==> config.mk <==
export PLATFORM = asap7
export DESIGN_NAME = serial_decrement_flat
export DESIGN_NICKNAME = d
export VERILOG_FILES = /design/src/rtl/serial_decrement_if.sv /design/src/rtl/serial_decrement.sv /design/src/flat_wrapper.sv
export SDC_FILE = /design/constraint.sdc
export NUM_CORES = 1
export LEC_CHECK = 0
export BUFFER_PORTS_ARGS = -buffer_cell BUFx2_ASAP7_75t_R
export CORE_ASPECT_RATIO = 0.9
export CORE_MARGIN = 1
export CORE_UTILIZATION = 56
export CORNER = TC
export DETAILED_ROUTE_END_ITERATION = 7
export PLACE_DENSITY = 0.94
export SKIP_CTS_REPAIR_TIMING = 1
export SLEW_MARGIN = 20
export SYNTH_ARGS = -nofsm -noshare
export SYNTH_HDL_FRONTEND = slang
export SYNTH_SLANG_ARGS = --single-unit
==> constraint.sdc <==
# times in ps, capacitances in fF
create_clock -name clk -period 390 [get_ports clk]
set_input_delay 58.5 -clock clk [delete_from_list [all_inputs] [get_ports clk]]
set_output_delay 58.5 -clock clk [all_outputs]
set_load 0.5 [all_outputs]
==> src/rtl/serial_decrement_if.sv <==
// Operand/result handshake bundle for the bit-serial decrementer.
interface serial_decrement_if #(
    parameter int unsigned WIDTH = 8
);
    logic             in_valid;
    logic             in_ready;
    logic [WIDTH-1:0] a;
    logic             out_valid;
    logic             out_ready;
    logic [WIDTH-1:0] y;
    logic             bout;

    modport master (
        output in_valid,
        output a,
        output out_ready,
        input  in_ready,
        input  out_valid,
        input  y,
        input  bout
    );

    modport slave (
        input  in_valid,
        input  a,
        input  out_ready,
        output in_ready,
        output out_valid,
        output y,
        output bout
    );
endinterface

==> src/rtl/serial_decrement.sv <==
// Bit-serial decrement: y = a - 1 mod 2^WIDTH, one bit per cycle, fixed WIDTH-cycle latency.
module serial_decrement #(
    parameter int unsigned WIDTH = 8
) (
    input logic               clk,
    input logic               rst_n,
    serial_decrement_if.slave bus
);
    localparam int unsigned CntW = $clog2(WIDTH + 1);

    typedef enum logic [1:0] {
        StIdle = 2'd0,
        StBusy = 2'd1,
        StDone = 2'd2
    } state_e;

    state_e           r_state, w_state_next;
    logic [WIDTH-1:0] r_shift, w_shift_next;
    logic             r_borrow, w_borrow_next;
    logic [CntW-1:0]  r_cnt, w_cnt_next;
    logic             w_res_bit;

    always_ff @(posedge clk) begin
        if (!rst_n) begin
            r_state  <= StIdle;
            r_shift  <= '0;
            r_borrow <= 1'b0;
            r_cnt    <= '0;
        end else begin
            r_state  <= w_state_next;
            r_shift  <= w_shift_next;
            r_borrow <= w_borrow_next;
            r_cnt    <= w_cnt_next;
        end
    end

    always_comb begin
        w_state_next  = r_state;
        w_shift_next  = r_shift;
        w_borrow_next = r_borrow;
        w_cnt_next    = r_cnt;
        w_res_bit     = r_shift[0] ^ r_borrow;
        case (r_state)
            StIdle: begin
                if (bus.in_valid) begin
                    w_shift_next  = bus.a;
                    w_borrow_next = 1'b1;
                    w_cnt_next    = '0;
                    w_state_next  = StBusy;
                end
            end
            StBusy: begin
                // Result bits enter at the MSB so the register holds y after WIDTH shifts
                w_shift_next  = {w_res_bit, r_shift[WIDTH-1:1]};
                w_borrow_next = ~r_shift[0] & r_borrow;
                w_cnt_next    = r_cnt + CntW'(1);
                if (r_cnt == CntW'(WIDTH - 1)) begin
                    w_state_next = StDone;
                end
            end
            StDone: begin
                if (bus.out_ready) begin
                    w_state_next = StIdle;
                end
            end
            default: begin
                w_state_next = StIdle;
            end
        endcase
    end

    assign bus.in_ready  = (r_state == StIdle);
    assign bus.out_valid = (r_state == StDone);
    assign bus.y         = r_shift;
    assign bus.bout      = r_borrow;
endmodule

==> src/flat_wrapper.sv <==
// flat-port wrapper written by rule: the top's interface ports become plain ports
module serial_decrement_flat 
#(
    parameter int unsigned WIDTH = 8
)
  (clk, rst_n, bus_in_valid, bus_a, bus_out_ready, bus_in_ready, bus_out_valid, bus_y, bus_bout);
  serial_decrement_if #(.WIDTH(WIDTH)) bus_i ();
  input logic clk;
  input logic rst_n;
  input wire logic [$bits(bus_i.in_valid)-1:0] bus_in_valid;
  input wire logic [$bits(bus_i.a)-1:0] bus_a;
  input wire logic [$bits(bus_i.out_ready)-1:0] bus_out_ready;
  output wire logic [$bits(bus_i.in_ready)-1:0] bus_in_ready;
  output wire logic [$bits(bus_i.out_valid)-1:0] bus_out_valid;
  output wire logic [$bits(bus_i.y)-1:0] bus_y;
  output wire logic [$bits(bus_i.bout)-1:0] bus_bout;
  assign bus_i.in_valid = bus_in_valid;
  assign bus_i.a = bus_a;
  assign bus_i.out_ready = bus_out_ready;
  assign bus_in_ready = bus_i.in_ready;
  assign bus_out_valid = bus_i.out_valid;
  assign bus_y = bus_i.y;
  assign bus_bout = bus_i.bout;
  serial_decrement #(.WIDTH(WIDTH)) u_core (.clk(clk), .rst_n(rst_n), .bus(bus_i));
endmodule
### Word-level counts from Yosys, hierarchy flattened

Index checks and enable logic that the tools add are counted.

| word-level totals | value |
|---|---|
| bits in registers | 15 |
| memories | 0 |
| logic and storage cells | 28 |
| bits in latches | 0 |
| RAM bits | 0 |
| ROM bits | 0 |

| operators by class | value |
|---|---|
| add/subtract/negate cells | 1 |
| order comparisons | 0 |
| multipliers | 0 |
| equality and inequality tests | 6 |
| div/mod/pow operators | 0 |
| muxes and demuxes | 10 |
| bitwise logic cells | 3 |
| reduce and logical (&&, ||, !) cells | 4 |
| shifts and indexed selects | 0 |

Operator list:

| kind | count |
|---|---|
| $pmux W8 S2 | 1 |
| $mux W8 | 1 |
| $pmux W4 S2 | 1 |
| $mux W2 | 3 |
| $pmux W2 S3 | 1 |
| $add A4 B1 Y4 const B | 1 |
| $eq A4 B3 Y1 const B | 1 |
| $mux W4 | 1 |
| $ne A2 B2 Y1 const B | 2 |
| $reduce_and A3 Y1 | 1 |
| $eq A2 B1 Y1 const B | 1 |
| $eq A2 B2 Y1 const B | 1 |
| $logic_not A2 Y1 | 1 |
| $ne A2 B1 Y1 const B | 1 |
| $pmux W1 S2 | 1 |
| $reduce_and A2 Y1 | 1 |
| $reduce_bool A2 Y1 | 1 |
| $and A1 B1 Y1 | 1 |
| $mux W1 | 1 |
| $not A1 Y1 | 1 |
| $xor A1 B1 Y1 | 1 |

### Longest topological paths before layout

Gate-level depths: netlist of run 1.

| depth | value |
|---|---|
| depth in word-level cells | 3 |
| mapped depth | 5 |
| depth with buffers taken out | 4 |

### Worst setup path before layout of run 1

OpenSTA, ideal clock, no wires.

| timing path | value |
|---|---|
| kind | register to register |
| start point | register u_core.r_state[1] |
| end point | register u_core.r_cnt[2] |
| arrival | 179.7 ps |
| setup slack | 190.1 ps |
| stages on the path, launching flop included | 5 |
| required time | 369.7 ps |
| path through | DFFHQNx1 -> INVx2 -> OR4x1 -> XOR2x2 -> OA211x2 |

| between the ends | value |
|---|---|
| longest elaborated chain between the ends | 3 |
| elaborated cells on any way between the ends | 6 |
| classes of those cells | eq/ne (2); mux (1); reduce/logical (3) |

Ends and longest elaborated chain:

| element | RTL line | source |
|---|---|---|
| start, declared | serial_decrement.sv:17 | `state_e r_state, w_state_next;` |
| start signal, assigned | serial_decrement.sv:25 | `r_state <= StIdle;` |
| start signal, assigned | serial_decrement.sv:30 | `r_state <= w_state_next;` |
| $eq A2 B1 Y1 or $logic_not A2 Y1 (tied branches) | serial_decrement.sv:43 | `case (r_state)` |
| $reduce_bool A2 Y1 (no line) or $ne A2 B2 Y1 (tied branches) | -- |  |
| $reduce_and A2 Y1 (no line) | -- |  |
| end signal, assigned | serial_decrement.sv:33 | `r_cnt <= w_cnt_next;` |
| end, declared | serial_decrement.sv:20 | `logic [CntW-1:0] r_cnt, w_cnt_next;` |

Parallel ways exist; a longest one is shown, timed or not.
A chain may end at the register's enable or synchronous reset.

### Worst setup path in the final report of run 1

| timing path | value |
|---|---|
| start point | register u_core.r_state[1] |
| end point | output bus_out_valid |

| between the ends | value |
|---|---|
| longest elaborated chain between the ends | 1 |

Ends and longest elaborated chain:

| element | RTL line | source |
|---|---|---|
| $eq A2 B2 Y1 | serial_decrement.sv:73 | `assign bus.out_valid = (r_state == StDone);` |
| end, declared | flat_wrapper.sv:14 | `output wire logic [$bits(bus_i.out_valid)-1:0] bus_out_valid;` |

Every way passes these cells.

==> impl_results.md, run 1 <==
- Total GRT Usage: 0.06455
- Sequential cell area fraction in the yosys report: 0.3793
- Layout area overhead: 21.36%
- Data arrival, critical path: 208 ps
- Worst slew pin tran: 101.4 ps
- # rows: 15
- Final Core Density: 0.7273
- Synth Warn #: 1
- Peak Freq: 3748 MHz
- Total Wirelength: 206 um
- Fin crit share: 0.6842
- CP startpoint kind: flip-flop
- RSZ-0062 raised after global routing: false
- Setup WS post-layout: 123.2 ps
- Die area: 42.77 um2
- Hold WC Path Type: in -> reg
- Cell Chain, Critical Path: INVx2 > AND2x2 > BUFx2
- Slowest stage delay, CP: 80 ps
- Drt pass-1 iters: 3
- Setup CP Type: reg -> out
- Area of the core: 19.25 um2
- Min Tclk post-route: 266.8 ps
- Total Power Consumption: 0.1075 mW
- CP required: 332 ps
- # diodes: 0
- Initial Utilization: 0.5992
- Cells after Synth: 94
- Max_slew headroom: 0.6832
- Vias in the first global route: 837
- Die span in y: 6.305 um
- Clock tree from TritonCTS: done
- Root buffer cell: BUFx2
- Largest net degree at the start of global routing: 16
- First-pass GRT wire length: 342 um
- Bufs and invs on worst path: 2
- GR Overflow Total: 0
- Adder-cell share of the synthesized area: 0
- Mean routed wirelength per cell: 1.421 um
- Static Leak: 12.11 nW
- Clock Sinks: 15
- Synth unique cells: 20
- Avg Cell Area, Syn: 0.1227 um2
- Final setup violation count: 0
- ANT nets after route: 0
- Global placer's final weighted congestion: 0.4790
- Post-synth net total: 106
- Max cap viols: 0
- Max FO, Critical Path: 11
- Most common cell after layout, fill and taps aside: OA21x2
- Setup_tns: 0 ps
- Peak VDD IR: 3051 uV
- Synthesized area: 11.53 um2
- Final hold violation count: 0
- Chip Width: 6.783 um
- Status: finished clean
- Slew Viols, Final: 0
- Post-synthesis compound-gate area fraction: 0.3603
- Initial DRC count: 11
- Pre-CTS setup slack: 154.8 ps
- Port Buffers: 22
- Clock Path Buffers: 2
- Filler instances: 96
- Layout cell share with drive strength beyond 1: 0.5478
- DP HPWL: 159.5 um
- Cts bufs inserted: 3
- CP delay by family, top: flip-flops
- XOR/XNOR share of the synthesized area: 0.02781
- Reg clk slew, reported paths: 28 ps
- Setup crit end kind: primary output
- Vias per cell: 6.007
- Vias: 871
- Commonest non-fill, non-tap cells in the layout: OA21x2, BUFx2, DFFHQNx1
- Skew-Pair Late Insertion Delay: 44 ps
- H-tree depth: 1
- Worst Skew: 3.110 ps
- IO Pins: 23
- Slowest CP cell: DFFHQNx1
- Final net count: 128
- Yosys reg bits: 15
- Remaining routing DRC violations: 0
- Largest family of logic cells by synthesized area: compound AO/OA/AOI/OAI gates
- Area share of and/or/nand/nor cells after synthesis: 0.1353
- Power per cell area: 7680 nW/um2
worst paths after layout:
check                                      start                             end  slack (ps)  cells after the start
hold reg to reg     u_core.bus.bout$_SDFFE_PN0P_    u_core.bus.bout$_SDFFE_PN0P_          78                      2
hold / removal                             rst_n  u_core.r_state[0]$_SDFFE_PN0P_          50                      2
setup / recovery  u_core.r_state[1]$_SDFFE_PN0P_                   bus_out_valid         123                      3
setup reg to reg  u_core.r_state[0]$_SDFFE_PN0P_    u_core.r_cnt[1]$_SDFFE_PN0P_         155                      4
final cells by class:
type	instances	area, um2	area share
flip-flops and latches	15	4.374	0.3125
clock buffers	4	0.4228	0.03021
inverters	15	0.6853	0.04896
repair buffers	22	1.604	0.1146
well taps	30	0.8748	0.06250
multi-input cells	59	6.036	0.4313
cells in the mapped netlist:
cell type	count	share of area
AND2x2	4	0.030
AND3x1	7	0.053
AO21x1	8	0.061
AOI21x1	2	0.020
BUFx2	2	0.013
BUFx3	2	0.015
BUFx4f	1	0.010
DFFHQNx1	15	0.38
INVx1	13	0.049
INVx2	2	0.010
NAND3x1	1	0.014
NOR2x1	1	0.0076
NOR3x1	1	0.014
OA211x2	2	0.020
OA21x2	27	0.24
OAI21x1	2	0.020
OR3x1	1	0.0076
OR4x1	1	0.0088
XNOR2x2	1	0.014
XOR2x2	1	0.014
power breakdown:
part | internal (mW) | total [mW] | switching (mW) | leakage, nW
sequential | 0.0487 | 0.0509 | 0.00221 | 3.37
clock | 0.0186 | 0.0341 | 0.0155 | 0.512
combinational | 0.0129 | 0.0224 | 0.00948 | 8.22
sequential cells by signal (all words and copies together) (netlist names):
register,count
u_core.r_cnt,4
u_core.bus.bout,1
u_core.bus.y,8
u_core.r_state,2
per-layer routing:
metal,wire (um),track usage
M5,15,0.04220
M3,95,0.1118
M4,25,0.03093
M6,0,0
M7,0,0
M2,70,0.1366
cells by family (layout without fill, tap and decap cells):
group / after synthesis / in the layout
xor+xnor: 2 / 2
buf+inv: 20 / 41
flops: 15 / 15
compound gates: 41 / 41
simple gates: 16 / 16
stage by stage:
stage | cell area (um2) | std cells | hold WS [ps]
CTS | 14.00 | 145 | 48.60
global route | 14.00 | 145 | 48.57
finish | 14.00 | 145 | 49.68
floorplan | 11.53 | 94 | 74.80
detailed placement | 13.57 | 141 | 79.52
global placement | 13.57 | 141 | 77.94
Power figures use the tool's default switching activity.
==> run 2: changes to the inputs <==
--- a/config.mk
+++ b/config.mk
@@ -8,10 +8,10 @@
 export BUFFER_PORTS_ARGS = -buffer_cell BUFx2_ASAP7_75t_R
 export CORE_ASPECT_RATIO = 0.9
 export CORE_MARGIN = 1
-export CORE_UTILIZATION = 56
+export CORE_UTILIZATION = 47
 export CORNER = TC
 export DETAILED_ROUTE_END_ITERATION = 7
-export PLACE_DENSITY = 0.94
+export PLACE_DENSITY = 0.86
 export SKIP_CTS_REPAIR_TIMING = 1
 export SLEW_MARGIN = 20
 export SYNTH_ARGS = -nofsm -noshare
==> constraint.sdc (replaced) <==
# times in ps, capacitances in fF
create_clock -name clk -period 210 [get_ports clk]
set_input_delay 31.5 -clock clk [delete_from_list [all_inputs] [get_ports clk]]
set_output_delay 31.5 -clock clk [all_outputs]
set_load 0.5 [all_outputs]
==> run 2 against run 1 <==
The flow now finishes with violations (negative setup slack). Die area up 13%. Critical path type unchanged. Count of clock-buffer cells in the layout unchanged. First-iteration DRC count increased by 110%. Setup slack got worse by 130 ps. Sequential cell count unchanged. Sequential power up 84%. Sequential share of layout area decreased by 2.1 points. Non-clock buffer count grew 8. Combinational power increased by 110%. Largest cell class unchanged. Total power up 73%. Hold slack got worse by 26 ps. Critical path depth increased by 1.
==> impl_results.md, run 2 (synthesis gave the netlist of run 1 again) <==
- Power per cell area: 12,390 nW/um2 (was 7680 nW/um2)
- Clock Path Buffers: 2 (unchanged)
- Clock Sinks: 15 (unchanged)
- Remaining routing DRC violations: 0 (unchanged)
- Worst Skew: 2.695 ps (was 3.110 ps)
- First-pass GRT wire length: 356 um (was 342 um)
- ANT nets after route: 0 (unchanged)
- Vias per cell: 5.790 (was 6.007)
- Total Power Consumption: 0.1858 mW (was 0.1075 mW)
- # rows: 17 (was 15)
- Setup WS post-layout: -3.948 ps (was 123.2 ps)
- Root buffer cell: BUFx2 (unchanged)
- Net switching share of the total power: 0.2647 (was 0.2530)
- Die span in y: 6.699 um (was 6.305 um)
- Clock power frac: 0.247 (was 0.317)
- Setup CP Type: reg -> out (unchanged)
- Final hold violation count: 0 (unchanged)
- Skew-Pair Late Insertion Delay: 42 ps (was 44 ps)
- Hold WC Path Type: in -> reg (unchanged)
- Max reg flops: 8 (unchanged)
- Failing checks: negative setup slack
- Port Buffers: 22 (unchanged)
- Mean routed wirelength per cell: 1.446 um (was 1.421 um)
- Reg clk slew, reported paths: 27 ps (was 28 ps)
- Internal power: 0.1366 mW (was 0.08029 mW)
- Final net count: 136 (was 128)
- RSZ-0062 raised after global routing: true (was false)
- Power share of the combinational group: 0.248 (was 0.209)
- Data arrival, critical path: 182 ps (was 208 ps)
- Chip Width: 7.221 um (was 6.783 um)
- Total Wirelength: 227 um (was 206 um)
- Total GRT Usage: 0.05935 (was 0.06455)
- H-tree depth: 1 (unchanged)
- Clock tree from TritonCTS: done (unchanged)
- Drt pass-1 iters: 2 (was 3)
- Setup slack, reg-to-reg: 8 ps (was 155 ps)
- Layout area overhead: 30.09% (was 21.36%)
- Sequential power share: 0.504 (was 0.474)
- Fin crit share: 1.019
- Max_slew headroom: 0.8394 (was 0.6832)
- DP HPWL: 170 um (was 159.5 um)
- Worst slew pin tran: 51.39 ps (was 101.4 ps)
- Setup crit end kind: primary output (unchanged)
- Most common cell after layout, fill and taps aside: OA21x2 (unchanged)
- Filler instances: 129 (was 96)
- Min Tclk post-route: 213.9 ps
- Peak Freq: 4674 MHz
- # diodes: 0 (unchanged)
- Static Leak: 14.00 nW (was 12.11 nW)
- IO Pins: 23 (unchanged)
- GR Overflow Total: 0 (unchanged)
- Cts bufs inserted: 3 (unchanged)
- Layout cell share with drive strength beyond 1: 0.5772 (was 0.5478)
- Fin Hold WS: 23.24 ps (was 49.68 ps)
- Final setup violation count: 1 (was 0)
- Status: complete, but fails checks (was finished clean)
- Commonest non-fill, non-tap cells in the layout: OA21x2, BUFx2, DFFHQNx1 (unchanged)
- Slew Viols, Final: 0 (unchanged)
- Die area: 48.37 um2 (was 42.77 um2)
- Peak VDD IR: 5423 uV (was 3051 uV)
- Max FO, Critical Path: 4 (was 11)
- Largest net degree at the start of global routing: 16 (unchanged)
- CP startpoint kind: flip-flop (unchanged)
- Area of the core: 23.79 um2 (was 19.25 um2)
- Vias in the first global route: 872 (was 837)
- Global placer's final weighted congestion: 0.4625 (was 0.4790)
- Vias: 909 (was 871)
- Max cap viols: 0 (unchanged)
- CP required: 179 ps (was 332 ps)
- Initial DRC count: 23 (was 11)
- Sw Pwr: 0.04919 mW (was 0.02719 mW)
- Initial Utilization: 0.4847 (was 0.5992)
-- run 2: cell count changes in the layout (fill, tap and decap cells not counted), sizes merged --
cell  delta
BUF      +8
-- run 2: power by group through the flow --
| stage | Sequential [mW] | Clock [mW] | Combinational [mW] |
|---|---|---|---|
| floorplan | 0.0968 | 0 | 0.0325 |
| detailed placement | 0.0972 | 0 | 0.0442 |
| CTS | 0.0937 | 0.0462 | 0.0444 |
| global route | 0.0939 | 0.0487 | 0.0485 |
| global placement | 0.0970 | 0 | 0.0439 |
| finish | 0.0937 | 0.0460 | 0.0462 |
-- run 2: path summary, 6_finish.rpt --
| kind | from | endpoint | depth (start not counted) |
|---|---|---|---|
| hold / removal | rst_n | u_core.r_state[0]$_SDFFE_PN0P_ | 2 |
| hold reg to reg | u_core.bus.bout$_SDFFE_PN0P_ | u_core.bus.bout$_SDFFE_PN0P_ | 2 |
| setup / recovery | u_core.r_state[1]$_SDFFE_PN0P_ | bus_out_valid | 4 |
| setup reg to reg | u_core.r_state[1]$_SDFFE_PN0P_ | u_core.bus.y[5]$_SDFFE_PN0P_ | 6 |
-- run 2: critical path: stages (launching register included) --
cell and delay (ps):
DFFHQNx1 69, INVx2 15, BUFx6f 21, AND2x4 19, BUFx6f 15
-- run 2: per-layer routing --
layer | wire length, um | part of all wire | vias up | GRT usage
M1 | - | - | 374 | -
M2 | 81 | 0.36 | 453 | 0.1276
M3 | 108 | 0.48 | 62 | 0.1072
M4 | 21 | 0.093 | 20 | 0.01677
M5 | 15 | 0.066 | 0 | 0.04240
M6 | 0 | 0 | 0 | 0
M7 | 0 | 0 | - | 0
-- run 2: cell type report --
cell class,count,area [um2],area share
clock buffers,4,0.2916,0.01944
inverters,15,0.6853,0.04568
multi-input cells,59,6.153,0.4101
flip-flops and latches,15,4.374,0.2915
well taps,34,0.9914,0.06608
repair buffers,30,2.508,0.1672
-- run 2: per-stage QoR --
stage	instances	TNS (ps)	utilization	worst slack, ps	area, um2
3_3_place_gp	150	0	0.5938	17.41	14.13
3_5_place_dp	150	0	0.5938	12.08	14.13
6_report	157	-3.948	0.6305	-3.948	15.00
2_1_floorplan	94	0	-	10.07	11.53
5_1_grt	157	-10.82	0.6305	-7.656	15.00
4_1_cts	154	-22.13	0.6060	-14.87	14.42
==> run 3: changes to the inputs <==
--- a/config.mk
+++ b/config.mk
@@ -8,10 +8,10 @@
 export BUFFER_PORTS_ARGS = -buffer_cell BUFx2_ASAP7_75t_R
 export CORE_ASPECT_RATIO = 0.9
 export CORE_MARGIN = 1
-export CORE_UTILIZATION = 47
+export CORE_UTILIZATION = 52
 export CORNER = TC
 export DETAILED_ROUTE_END_ITERATION = 7
-export PLACE_DENSITY = 0.86
+export PLACE_DENSITY = 0.89
 export SKIP_CTS_REPAIR_TIMING = 1
 export SLEW_MARGIN = 20
 export SYNTH_ARGS = -nofsm -noshare
==> constraint.sdc (replaced) <==
# times in ps, capacitances in fF
create_clock -name clk -period 240 [get_ports clk]
set_input_delay 36 -clock clk [delete_from_list [all_inputs] [get_ports clk]]
set_output_delay 36 -clock clk [all_outputs]
set_load 0.5 [all_outputs]
==> run 3 against run 2 <==
The run now ends clean. Design area is 4.5% lower. Total power is 6.2% lower. Utilization is 4.5 points higher. Count of clock-buffer cells in the layout stayed put. Non-clock buffer count is 5 lower. Sequential cell count stayed put.
==> impl_results.md, run 3 (synthesis gave the netlist of run 1 again) <==
- Die area: 45.04 um2 (was 48.37 um2)
- Layout area overhead: 24.27% (was 30.09%)
- # rows: 16 (was 17)
- Setup crit end kind: primary output (unchanged)
- Number of cells on the worst hold path: 2 (unchanged)
- Layout Cells excl Fill: 150 (was 157)
- Placed inst area: 13.81 um2 (was 14.13 um2)
- Setup_tns: 0 ps (was -3.948 ps)
- Vias per cell: 5.867 (was 5.790)
- Max reg flops: 8 (unchanged)
- Power per cell area: 12,160 nW/um2 (was 12,390 nW/um2)
- Total GRT Usage: 0.06360 (was 0.05935)
- Peak VDD IR: 4519 uV (was 5423 uV)
- Port Buffers: 22 (unchanged)
- Worst slew pin tran: 70.08 ps (was 51.39 ps)
- Reg2Reg Depth: 4 (was 6)
- Total Power Consumption: 0.1743 mW (was 0.1858 mW)
- Reg-to-Reg End: u_core.r_cnt[1]$_SDFFE_PN0P_ (was u_core.bus.y[5]$_SDFFE_PN0P_)
- Fin crit share: 0.9640
- Remaining routing DRC violations: 0 (unchanged)
- Seq. cell area: 4.389 um2 (was 4.374 um2)
- Critical path origin: u_core.r_state[1]$_SDFFE_PN0P_ (unchanged)
- Vias in the first global route: 875 (was 872)
- Final hold violation count: 0 (unchanged)
- Global placer's final weighted congestion: 0.4805 (was 0.4625)
- First-pass GRT wire length: 362 um (was 356 um)
- Slowest stage delay, CP: 72 ps (was 69 ps)
- Setup slack, reg-to-reg: 38 ps (was 8 ps)
- Mean routed wirelength per cell: 1.413 um (was 1.446 um)
- Total Wirelength: 212 um (was 227 um)
- Hold WC Path Type: in -> reg (unchanged)
- Worst setup path end: bus_out_valid (unchanged)
- Max FO, Critical Path: 10 (was 4)
- Most common cell after layout, fill and taps aside: OA21x2 (unchanged)
- Pre-CTS setup slack: 34.71 ps (was 12.08 ps)
- Chip Width: 6.964 um (was 7.221 um)
- Slew Viols, Final: 0 (unchanged)
- DP HPWL: 157.1 um (was 170 um)
- Layout cell share with drive strength beyond 1: 0.5678 (was 0.5772)
- GR Overflow Total: 0 (unchanged)
- # diodes: 0 (unchanged)
- Reg clk slew, reported paths: 27 ps (about the same)
- Setup WS post-layout: 8.634 ps (was -3.948 ps)
- Cell area after layout: 14.33 um2 (was 15.00 um2)
- Area of the core: 21.23 um2 (was 23.79 um2)
- Clock tree from TritonCTS: done (unchanged)
- Static Leak: 12.69 nW (was 14.00 nW)
- Initial DRC count: 46 (was 23)
- Status: finished clean (was complete, but fails checks)
- CP startpoint kind: flip-flop (unchanged)
- Root buffer cell: BUFx2 (unchanged)
- Min Tclk post-route: 231.4 ps
- Final net count: 131 (was 136)
- Cts bufs inserted: 3 (unchanged)
- Multi-input logic area: 6.036 um2 (was 6.153 um2)
- ANT nets after route: 0 (unchanged)
- Final setup violation count: 0 (was 1)
- Max_slew headroom: 0.7810 (was 0.8394)
- Dpl cells: 145 (was 150)
- Clock Sinks: 15 (unchanged)
- Data arrival, critical path: 195 ps (was 182 ps)
- Max cap viols: 0 (unchanged)
- Die span in y: 6.468 um (was 6.699 um)
- R2r startpoint: u_core.r_state[0]$_SDFFE_PN0P_ (was u_core.r_state[1]$_SDFFE_PN0P_)
- Slowest CP cell: DFFHQNx2 (was DFFHQNx1)
- Commonest non-fill, non-tap cells in the layout: OA21x2, BUFx2, DFFHQNx1 (unchanged)
- Worst Skew: 3.228 ps (was 2.695 ps)
- Largest net degree at the start of global routing: 16 (unchanged)
- Setup CP Type: reg -> out (unchanged)
- Skew-Pair Late Insertion Delay: 44 ps (was 42 ps)
- Initial Utilization: 0.5433 (was 0.4847)
- CP required: 204 ps (was 179 ps)
- Cell Chain, Critical Path: INVx2 > BUFx3 > AND2x2 > BUFx2 (was INVx2 > BUFx6f > AND2x4 > BUFx6f)
- Vias: 880 (was 909)
- Clock Path Buffers: 2 (unchanged)
- Peak Freq: 4322 MHz
- H-tree depth: 1 (unchanged)
- IO Pins: 23 (unchanged)
- Filler instances: 116 (was 129)
- Drt pass-1 iters: 3 (was 2)
- RSZ-0062 raised after global routing: false (was true)
## run 3: cell count changes in the layout (fill, tap and decap cells not counted)
cell and change:
BUFx3 -4, BUFx6f -3, AND2x2 +2, AND2x4 -2, BUFx10 +1, BUFx2 +1
DFFHQNx1 -1, DFFHQNx2 +1
## run 3: worst min-delay path by stage
stage                                       from                              to
floorplan                                  rst_n    u_core.bus.y[0]$_SDFFE_PN0P_
global placement    u_core.bus.bout$_SDFFE_PN0P_    u_core.bus.bout$_SDFFE_PN0P_
global route                               rst_n    u_core.r_cnt[3]$_SDFFE_PN0P_
finish                                     rst_n  u_core.r_state[1]$_SDFFE_PN0P_
CTS                                        rst_n    u_core.r_cnt[3]$_SDFFE_PN0P_
detailed placement  u_core.bus.bout$_SDFFE_PN0P_    u_core.bus.bout$_SDFFE_PN0P_
## run 3: metrics by stage
step	hold WS, ps	util
floorplan	53.54	-
global route	26.84	0.6751
detailed placement	78.41	0.6504
finish	27.03	0.6751
global placement	77.90	0.6504
CTS	27.78	0.6703
## run 3: power by group
group          internal [mW]  total (mW)  switching [mW]  leakage, nW
clock network         0.0303      0.0546          0.0244        0.512
registers             0.0792      0.0820         0.00283         3.43
logic                 0.0214      0.0377          0.0162         8.75
## run 3: per-layer routing
| metal | track usage | wire, um | share of wire |
|---|---|---|---|
| M4 | 0.02906 | 16 | 0.075 |
| M7 | 0 | 0 | 0 |
| M2 | 0.1270 | 83 | 0.39 |
| M5 | 0.03346 | 13 | 0.061 |
| M6 | 0 | 0 | 0 |
| M3 | 0.1238 | 100 | 0.47 |
## run 3: worst max-delay path: cells and delay by family, from the launching register on
family                 cells  cell delay (ps)
DFF                        1               72
buffers and inverters      3               56
and+or+nand+nor            1               23
## run 3: layout make-up
type,count,area share
multi-input combinational,59,0.4212
sequential,15,0.3062
timing repair buffer,25,0.1302
tap,32,0.06511
inverter,15,0.04781
clock buffer,4,0.02950
